File: config.mk
export PLATFORM = ihp-sg13g2
export DESIGN_NAME = riscv_reg_sb_flat
export DESIGN_NICKNAME = d
export VERILOG_FILES = /design/src/rtl/riscv_pkg.sv /design/src/rtl/riscv_reg_sb_if.sv /design/src/rtl/riscv_reg_sb_read.sv /design/src/rtl/riscv_reg_sb.sv /design/src/flat_wrapper.sv
export SDC_FILE = /design/constraint.sdc
export NUM_CORES = 2
export LEC_CHECK = 0
export BUFFER_PORTS_ARGS = -buffer_cell sg13g2_buf_2
export CAP_MARGIN = 40
export CORE_ASPECT_RATIO = 0.9
export CORE_MARGIN = 30
export CORE_UTILIZATION = 30
export CTS_CLUSTER_DIAMETER = 30
export DETAILED_ROUTE_END_ITERATION = 8
export PLACE_DENSITY = 0.46
export SETUP_SLACK_MARGIN = 0.3
export SLEW_MARGIN = 20
export SYNTH_ARGS = -nofsm -noshare
export SYNTH_HDL_FRONTEND = slang
export SYNTH_SLANG_ARGS = --single-unit
File: constraint.sdc
create_clock -name clock -period 2.5 [get_ports clock]
set_input_delay 0.125 -clock clock [delete_from_list [all_inputs] [get_ports clock]]
set_output_delay 0.125 -clock clock [all_outputs]
set_load 0.02 [all_outputs]
File: src/rtl/riscv_pkg.sv
// Shared defaults and types for the RISC-V integer register file and scoreboard.
package riscv_pkg;

    localparam int XLEN           = 32;
    localparam int NREGS          = 32;
    localparam int REGISTER_PORTS = 4;
    localparam int REG_TAG_W      = 4;
    localparam int AW             = $clog2(NREGS);

    typedef logic [AW-1:0]        reg_addr_t;
    typedef logic [REG_TAG_W-1:0] reg_tag_t;
    typedef logic [XLEN-1:0]      reg_data_t;

    // x0 is hardwired and addresses past the last register do not exist.
    function automatic logic reg_addr_ok(input int addr, input int nregs);
        return (addr != 0) && (addr < nregs);
    endfunction

endpackage

File: src/rtl/riscv_reg_sb_if.sv
// Issue/writeback/decode bundle of the scoreboarded register file.
interface riscv_reg_sb_if #(
    parameter int XLEN        = riscv_pkg::XLEN,
    parameter int NREGS       = riscv_pkg::NREGS,
    parameter int WRITE_PORTS = 2,
    parameter int LOCK_PORTS  = 2,
    parameter int READ_PORTS  = riscv_pkg::REGISTER_PORTS,
    parameter int TAG_W       = riscv_pkg::REG_TAG_W
);
    localparam int AW = $clog2(NREGS);

    logic [LOCK_PORTS-1:0]                 lock_en;
    logic [LOCK_PORTS-1:0][AW-1:0]         lock_addr;
    logic [LOCK_PORTS-1:0][TAG_W-1:0]      lock_tag;
    logic [WRITE_PORTS-1:0]                write_en;
    logic [WRITE_PORTS-1:0][AW-1:0]        write_addr;
    logic [WRITE_PORTS-1:0][TAG_W-1:0]     write_tag;
    logic [WRITE_PORTS-1:0][XLEN-1:0]      write_data;
    logic [READ_PORTS-1:0][AW-1:0]         read_addr;
    logic [READ_PORTS-1:0][XLEN-1:0]       read_data;
    logic [READ_PORTS-1:0]                 read_locked;
    logic [NREGS-1:0][XLEN-1:0]            register;
    logic [NREGS-1:0]                      register_locked;
    logic [NREGS-1:0][TAG_W-1:0]           register_tag;
    logic                                  write_conflict;

    modport master (
        output lock_en, lock_addr, lock_tag,
        output write_en, write_addr, write_tag, write_data,
        output read_addr,
        input  read_data, read_locked,
        input  register, register_locked, register_tag, write_conflict
    );

    modport slave (
        input  lock_en, lock_addr, lock_tag,
        input  write_en, write_addr, write_tag, write_data,
        input  read_addr,
        output read_data, read_locked,
        output register, register_locked, register_tag, write_conflict
    );

endinterface

File: src/rtl/riscv_reg_sb_read.sv
// One combinational decode read port. Same-cycle write bypass is built when
// RISCV_REG_BYPASS_EN is defined.
module riscv_reg_sb_read #(
    parameter int XLEN        = riscv_pkg::XLEN,
    parameter int NREGS       = riscv_pkg::NREGS,
    parameter int WRITE_PORTS = 2,
    parameter int TAG_W       = riscv_pkg::REG_TAG_W,
    localparam int AW         = $clog2(NREGS)
) (
    input  logic [AW-1:0]                     read_addr,
    input  logic [NREGS-1:0][XLEN-1:0]        register,
    input  logic [NREGS-1:0]                  register_locked,
`ifdef RISCV_REG_BYPASS_EN
    input  logic [NREGS-1:0][TAG_W-1:0]       register_tag,
    input  logic [WRITE_PORTS-1:0]            write_en,
    input  logic [WRITE_PORTS-1:0][AW-1:0]    write_addr,
    input  logic [WRITE_PORTS-1:0][TAG_W-1:0] write_tag,
    input  logic [WRITE_PORTS-1:0][XLEN-1:0]  write_data,
`endif
    output logic [XLEN-1:0]                   read_data,
    output logic                              read_locked
);
    import riscv_pkg::*;

    always_comb begin
        read_data   = '0;
        read_locked = 1'b0;
        if (reg_addr_ok(int'(read_addr), NREGS)) begin
            read_data   = register[read_addr];
            read_locked = register_locked[read_addr];
`ifdef RISCV_REG_BYPASS_EN
            // Ascending loop so the highest matching write port wins.
            for (int w = 0; w < WRITE_PORTS; w++) begin
                if (write_en[w] && (write_addr[w] == read_addr)) begin
                    read_data   = write_data[w];
                    read_locked = (write_tag[w] == register_tag[read_addr]) ?
                                  1'b0 : register_locked[read_addr];
                end
            end
`endif
        end
    end

endmodule

File: src/rtl/riscv_reg_sb.sv
// Integer register file with tagged lock scoreboard for issue/writeback.
// Define RISCV_REG_BYPASS_EN to forward same-cycle writes to the read ports.
module riscv_reg_sb #(
    parameter int XLEN        = riscv_pkg::XLEN,
    parameter int NREGS       = riscv_pkg::NREGS,
    parameter int WRITE_PORTS = 2,
    parameter int LOCK_PORTS  = 2,
    parameter int READ_PORTS  = riscv_pkg::REGISTER_PORTS,
    parameter int TAG_W       = riscv_pkg::REG_TAG_W
) (
    input logic           clock,
    input logic           reset,
    riscv_reg_sb_if.slave bus
);
    import riscv_pkg::*;

    logic [NREGS-1:0][XLEN-1:0]  register_d, register_q;
    logic [NREGS-1:0]            locked_d, locked_q;
    logic [NREGS-1:0][TAG_W-1:0] tag_d, tag_q;
    logic                        write_conflict_d, write_conflict_q;

    // Writes first, then locks, so a same-cycle lock beats a lock release.
    // Each write re-evaluates the release from registered state, so the
    // highest port index decides both data and the tag compare.
    always_comb begin
        register_d       = register_q;
        locked_d         = locked_q;
        tag_d            = tag_q;
        write_conflict_d = 1'b0;
        for (int w = 0; w < WRITE_PORTS; w++) begin
            if (bus.write_en[w] && reg_addr_ok(int'(bus.write_addr[w]), NREGS)) begin
                register_d[bus.write_addr[w]] = bus.write_data[w];
                locked_d[bus.write_addr[w]]   = locked_q[bus.write_addr[w]] &&
                    (bus.write_tag[w] != tag_q[bus.write_addr[w]]);
            end
        end
        for (int i = 0; i < WRITE_PORTS; i++) begin
            for (int j = i + 1; j < WRITE_PORTS; j++) begin
                if (bus.write_en[i] && bus.write_en[j] &&
                    (bus.write_addr[i] == bus.write_addr[j]) &&
                    reg_addr_ok(int'(bus.write_addr[i]), NREGS)) begin
                    write_conflict_d = 1'b1;
                end
            end
        end
        for (int l = 0; l < LOCK_PORTS; l++) begin
            if (bus.lock_en[l] && reg_addr_ok(int'(bus.lock_addr[l]), NREGS)) begin
                locked_d[bus.lock_addr[l]] = 1'b1;
                tag_d[bus.lock_addr[l]]    = bus.lock_tag[l];
            end
        end
    end

    always_ff @(posedge clock) begin
        if (reset) begin
            register_q       <= '0;
            locked_q         <= '0;
            tag_q            <= '0;
            write_conflict_q <= 1'b0;
        end else begin
            register_q       <= register_d;
            locked_q         <= locked_d;
            tag_q            <= tag_d;
            write_conflict_q <= write_conflict_d;
        end
    end

    assign bus.register        = register_q;
    assign bus.register_locked = locked_q;
    assign bus.register_tag    = tag_q;
    assign bus.write_conflict  = write_conflict_q;

    for (genvar r = 0; r < READ_PORTS; r++) begin : g_read
        riscv_reg_sb_read #(
            .XLEN        (XLEN),
            .NREGS       (NREGS),
            .WRITE_PORTS (WRITE_PORTS),
            .TAG_W       (TAG_W)
        ) u_read (
            .read_addr       (bus.read_addr[r]),
            .register        (register_q),
            .register_locked (locked_q),
`ifdef RISCV_REG_BYPASS_EN
            .register_tag    (tag_q),
            .write_en        (bus.write_en),
            .write_addr      (bus.write_addr),
            .write_tag       (bus.write_tag),
            .write_data      (bus.write_data),
`endif
            .read_data       (bus.read_data[r]),
            .read_locked     (bus.read_locked[r])
        );
    end

endmodule

File: src/flat_wrapper.sv
// flat-port wrapper written by rule: the top's interface ports become plain ports
module riscv_reg_sb_flat import riscv_pkg::*;
#(
    parameter int XLEN        = riscv_pkg::XLEN,
    parameter int NREGS       = riscv_pkg::NREGS,
    parameter int WRITE_PORTS = 2,
    parameter int LOCK_PORTS  = 2,
    parameter int READ_PORTS  = riscv_pkg::REGISTER_PORTS,
    parameter int TAG_W       = riscv_pkg::REG_TAG_W
)
  (clock, reset, bus_lock_en, bus_lock_addr, bus_lock_tag, bus_write_en, bus_write_addr, bus_write_tag, bus_write_data, bus_read_addr, bus_read_data, bus_read_locked, bus_register, bus_register_locked, bus_register_tag, bus_write_conflict);
  riscv_reg_sb_if #(.XLEN(XLEN), .NREGS(NREGS), .WRITE_PORTS(WRITE_PORTS), .LOCK_PORTS(LOCK_PORTS), .READ_PORTS(READ_PORTS), .TAG_W(TAG_W)) bus_i ();
  input logic clock;
  input logic reset;
  input wire logic [$bits(bus_i.lock_en)-1:0] bus_lock_en;
  input wire logic [$bits(bus_i.lock_addr)-1:0] bus_lock_addr;
  input wire logic [$bits(bus_i.lock_tag)-1:0] bus_lock_tag;
  input wire logic [$bits(bus_i.write_en)-1:0] bus_write_en;
  input wire logic [$bits(bus_i.write_addr)-1:0] bus_write_addr;
  input wire logic [$bits(bus_i.write_tag)-1:0] bus_write_tag;
  input wire logic [$bits(bus_i.write_data)-1:0] bus_write_data;
  input wire logic [$bits(bus_i.read_addr)-1:0] bus_read_addr;
  output wire logic [$bits(bus_i.read_data)-1:0] bus_read_data;
  output wire logic [$bits(bus_i.read_locked)-1:0] bus_read_locked;
  output wire logic [$bits(bus_i.register)-1:0] bus_register;
  output wire logic [$bits(bus_i.register_locked)-1:0] bus_register_locked;
  output wire logic [$bits(bus_i.register_tag)-1:0] bus_register_tag;
  output wire logic [$bits(bus_i.write_conflict)-1:0] bus_write_conflict;
  assign bus_i.lock_en = bus_lock_en;
  assign bus_i.lock_addr = bus_lock_addr;
  assign bus_i.lock_tag = bus_lock_tag;
  assign bus_i.write_en = bus_write_en;
  assign bus_i.write_addr = bus_write_addr;
  assign bus_i.write_tag = bus_write_tag;
  assign bus_i.write_data = bus_write_data;
  assign bus_i.read_addr = bus_read_addr;
  assign bus_read_data = bus_i.read_data;
  assign bus_read_locked = bus_i.read_locked;
  assign bus_register = bus_i.register;
  assign bus_register_locked = bus_i.register_locked;
  assign bus_register_tag = bus_i.register_tag;
  assign bus_write_conflict = bus_i.write_conflict;
  riscv_reg_sb #(.XLEN(XLEN), .NREGS(NREGS), .WRITE_PORTS(WRITE_PORTS), .LOCK_PORTS(LOCK_PORTS), .READ_PORTS(READ_PORTS), .TAG_W(TAG_W)) u_core (.clock(clock), .reset(reset), .bus(bus_i));
endmodule
==> results.sh <==
export IMPL_status="finished, violations left"
export IMPL_violations="max-fanout violations"
export IMPL_netlist_top_cells_area="dfrbpq_1 (30%), mux4_1 (20%), a221oi_1 (8.4%), mux2_1 (7.5%), buf_1 (7.0%)"
export IMPL_worstRegToRegCells=11
export IMPL_worstHoldStart="bus_lock_addr[3]"
export IMPL_start_util_pct=30.1
export IMPL_yosysTopAreaCell="dfrbpq_1"
export IMPL_yosys_warnings=1
export IMPL_boundaryPins=1443
export IMPL_clkTransAtPathRegs_ps=20
export IMPL_rows=197
export IMPL_drc=0
export IMPL_final_max_slew_viol_count=0
export IMPL_synth_cell_type_count=39
export IMPL_clk_latency_ps=480
export IMPL_maxCapViolCount=0
export IMPL_cts_tree="built"
export IMPL_ir_worst_vdd_uv=10700
export IMPL_critPathKind="in -> reg"
export IMPL_dieArea_um2=717000
export IMPL_synth_area_um2=186000
export IMPL_root_buffer="buf_16"
export IMPL_p_per_area_nw_per_um2=325
export IMPL_grt_start_max_net_pins=9
export IMPL_finalHoldViolations=0
export IMPL_worstMarginPinSlew_ps=627
export IMPL_ff2ff_setup_slack_ps=350
export IMPL_track_usage_pct=16.6
export IMPL_r2r_end="u_core.bus.register_locked[20]"
export IMPL_design_core_area_um2=617000
export IMPL_final_cells=14856
export IMPL_skew_ps=27.1
export IMPL_hpwl_mm=826
export IMPL_drv_fanout=3
export IMPL_tns_ps=0
export IMPL_drt_pass1_iter_count=5
export IMPL_wl_per_cell_um=65.6
export IMPL_nets=14632
export IMPL_die_y_um=806
export IMPL_ys_seq_elements=1148
export IMPL_antenna_found_initial=42
export IMPL_setup_viol=0
export IMPL_via_per_inst=7.69
export IMPL_cts_buffer_depth=4
export IMPL_grt_pass1_vias=105687
export IMPL_combPwrFrac_pct=10.1
export IMPL_ant_nets=0
export IMPL_netlist_instances=11358
export IMPL_cts_sinks=1148
export IMPL_timing_slew_headroom_pct=75.0
export IMPL_die_width_um=889
export IMPL_switchingPower_w=0.0161
export IMPL_drive_above_1_share_pct=21.5
export IMPL_synth_top_area_share_pct=30.3
export IMPL_grt_pass1_wl_mm=1240
export IMPL_holdPathEnd="u_core.bus.register_locked[17]"
export IMPL_avgSynthCellArea_um2=16.3
export IMPL_total_leakage_power_nw=25400
export IMPL_drt_iter0_drc=13554
export IMPL_port_buffers=1405
export IMPL_power_total_w=0.0768
export IMPL_syn2layout_area_growth_pct=27.2
export IMPL_r2r_start="u_core.bus.register_tag[125]"
export IMPL_crit_arrival_ps=2630
export IMPL_critPathMaxFanout=8
export IMPL_gr_total_overflow=0
export IMPL_htreeDepth=6
export IMPL_finalCritPeriodShare_pct=91.8
export IMPL_cp_start_kind="input pin"
export IMPL_required_ps=2840
export IMPL_drt_wl_total_mm=975
export IMPL_pwr_share_clk_pct=56.0
export IMPL_rsz0062_at_grt="yes"
export IMPL_seq_power_share_pct=33.9
export IMPL_gp_congestion=0.641
export IMPL_hold_path_cell_count=8
export IMPL_p_sw_share_pct=21.0
export IMPL_tap_cells=0
export IMPL_cts_buffers=472
export IMPL_post_place_cells=13669
export IMPL_via_count=114233
export IMPL_timing_fmax_mhz=436
export IMPL_final_util_pct=38.3
export IMPL_period_needed_ps=2290
export IMPL_intPower_w=0.0607
export IMPL_end_kind="flop"
export IMPL_min_path_type="in -> reg"
export IMPL_ys_seq_area_share_pct=30.3
==> cells by family (layout without fill, tap and decap cells) <==
kind of cell	count (synthesis)	in the layout	synth area share, %
other cells	2	1201	0.00782
simple gates	4223	4223	19.0
compound gates	1524	1524	10.8
mux	1724	1724	27.1
flops	1148	1148	30.3
xor+xnor	12	12	0.0938
buf+inv	2725	5024	12.7
==> synth_stat cells <==
library cell	instances
buf_8	80
nor2_1	1596
and3_1	2
tielo	1
nand3b_1	10
nor2_2	3
a221oi_1	1071
or2_1	33
nand4_1	8
or3_1	1
nor2b_1	849
dfrbpq_1	1148
and4_1	4
nor3_1	1172
nand2_1	211
xor2_1	8
mux4_1	954
a21o_1	14
a22oi_1	173
or4_1	1
nand3_1	92
nor4_1	22
inv_4	1
buf_16	7
nand2_2	2
nor2b_2	2
nand2b_1	53
o21ai_1	115
nor3_2	1
nor4_2	5
xnor2_1	4
tiehi	1
buf_2	563
buf_4	196
buf_1	1793
inv_1	85
mux2_1	770
and2_1	156
a21oi_1	151
==> power groups by stage <==
| stage | combinational [W] | clock (W) | sequential, W |
|---|---|---|---|
| finish | 0.00778 | 0.0430 | 0.0260 |
| global route | 0.00812 | 0.0438 | 0.0261 |
| CTS | 0.00758 | 0.0427 | 0.0260 |
| detailed placement | 0.00732 | 0 | 0.0262 |
| global placement | 0.00727 | 0 | 0.0262 |
| floorplan | 0.00486 | 0 | 0.0258 |
==> flip-flops by register name, indices dropped and copies added, names as in the netlist <==
signal and flops:
u_core.bus.register_locked 31, u_core.bus.write_conflict 1, u_core.bus.register 992, u_core.bus.register_tag 124
==> routing by layer <==
| metal | wire length (µm) | track usage [%] |
|---|---|---|
| Metal5 | 19200 | 1.09 |
| Metal4 | 106000 | 3.32 |
| Metal3 | 405000 | 24.9 |
| Metal2 | 445000 | 38.7 |
==> how the worst max path moves through the flow <==
| stage | start | slack (ps) | endpoint | depth (start not counted) |
|---|---|---|---|---|
| after floorplan | bus_read_addr[15] | 1010 | bus_read_locked[3] | 8 |
| after global placement | bus_read_addr[1] | -10 | bus_read_data[25] | 10 |
| after detailed placement | bus_read_addr[1] | -30 | bus_read_data[25] | 10 |
| after CTS | u_core.bus.register[471] | 150 | bus_read_data[23] | 5 |
| after global routing | u_core.bus.register[353] | 130 | bus_read_data[65] | 6 |
| final | bus_write_addr[0] | 210 | u_core.bus.register_locked[20] | 14 |
==> area by class of cell <==
class,count,area [µm²]
Inverter,86,474
Tie cell,1185,8600
Multi-Input combinational cell,7483,106000
Sequential cell,1148,56800
Antenna cell,16,87.1
Fill cell,38921,381000
Clock inverter,243,1600
Timing Repair Buffer,4130,37900
Clock buffer,565,24700
==> worst max-delay path: stages <==
cell and delay [ps]:
buf_2 130, buf_2 150, buf_1 270, buf_1 190
mux2_1 180, a221oi_1 170, nor3_2 110, nor4_2 180
xor2_1 130, nand4_1 130, buf_4 160, dlygate4sd3_1 500
a22oi_1 120, o21ai_1 70
==> stage by stage <==
step / hold slack [ps] / worst slack [ps] / instance area, µm²
after floorplan: 302 / 1010 / 194000
after global placement: 334 / -10.1 / 204000
after detailed placement: 337 / -30.7 / 204000
after CTS: 23.1 / 150 / 235000
after global routing: 90.1 / 126 / 236000
final: 241 / 206 / 236000
==> timing repair <==
item / CTS / global route
gates resized for setup: 403 / 192
setup buffers: 196 / 59
endpoints found under the setup margin: 94 / 96
hold buffers: 108 / 0
pin swaps: 78 / 61
endpoints found under the hold margin: 569 / 0
==> cells in the final DEF, fill, tap and decap left out, drive strengths merged, types with 92 or more instances in the layout <==
cell type | synthesis | final
dlygate4sd3 | 0 | 108
a21oi | 151 | 151
and2 | 156 | 156
a221oi | 1071 | 1071
dfrbpq | 1148 | 1148
tiehi | 1 | 1148
nor2b | 851 | 851
nand3 | 92 | 92
nor2 | 1599 | 1599
nor3 | 1173 | 1173
inv | 86 | 329
nand2 | 213 | 213
mux4 | 954 | 954
a22oi | 173 | 173
buf | 2639 | 4587
mux2 | 770 | 770
o21ai | 115 | 115
Note: power is estimated with default switching activity, not from simulation.
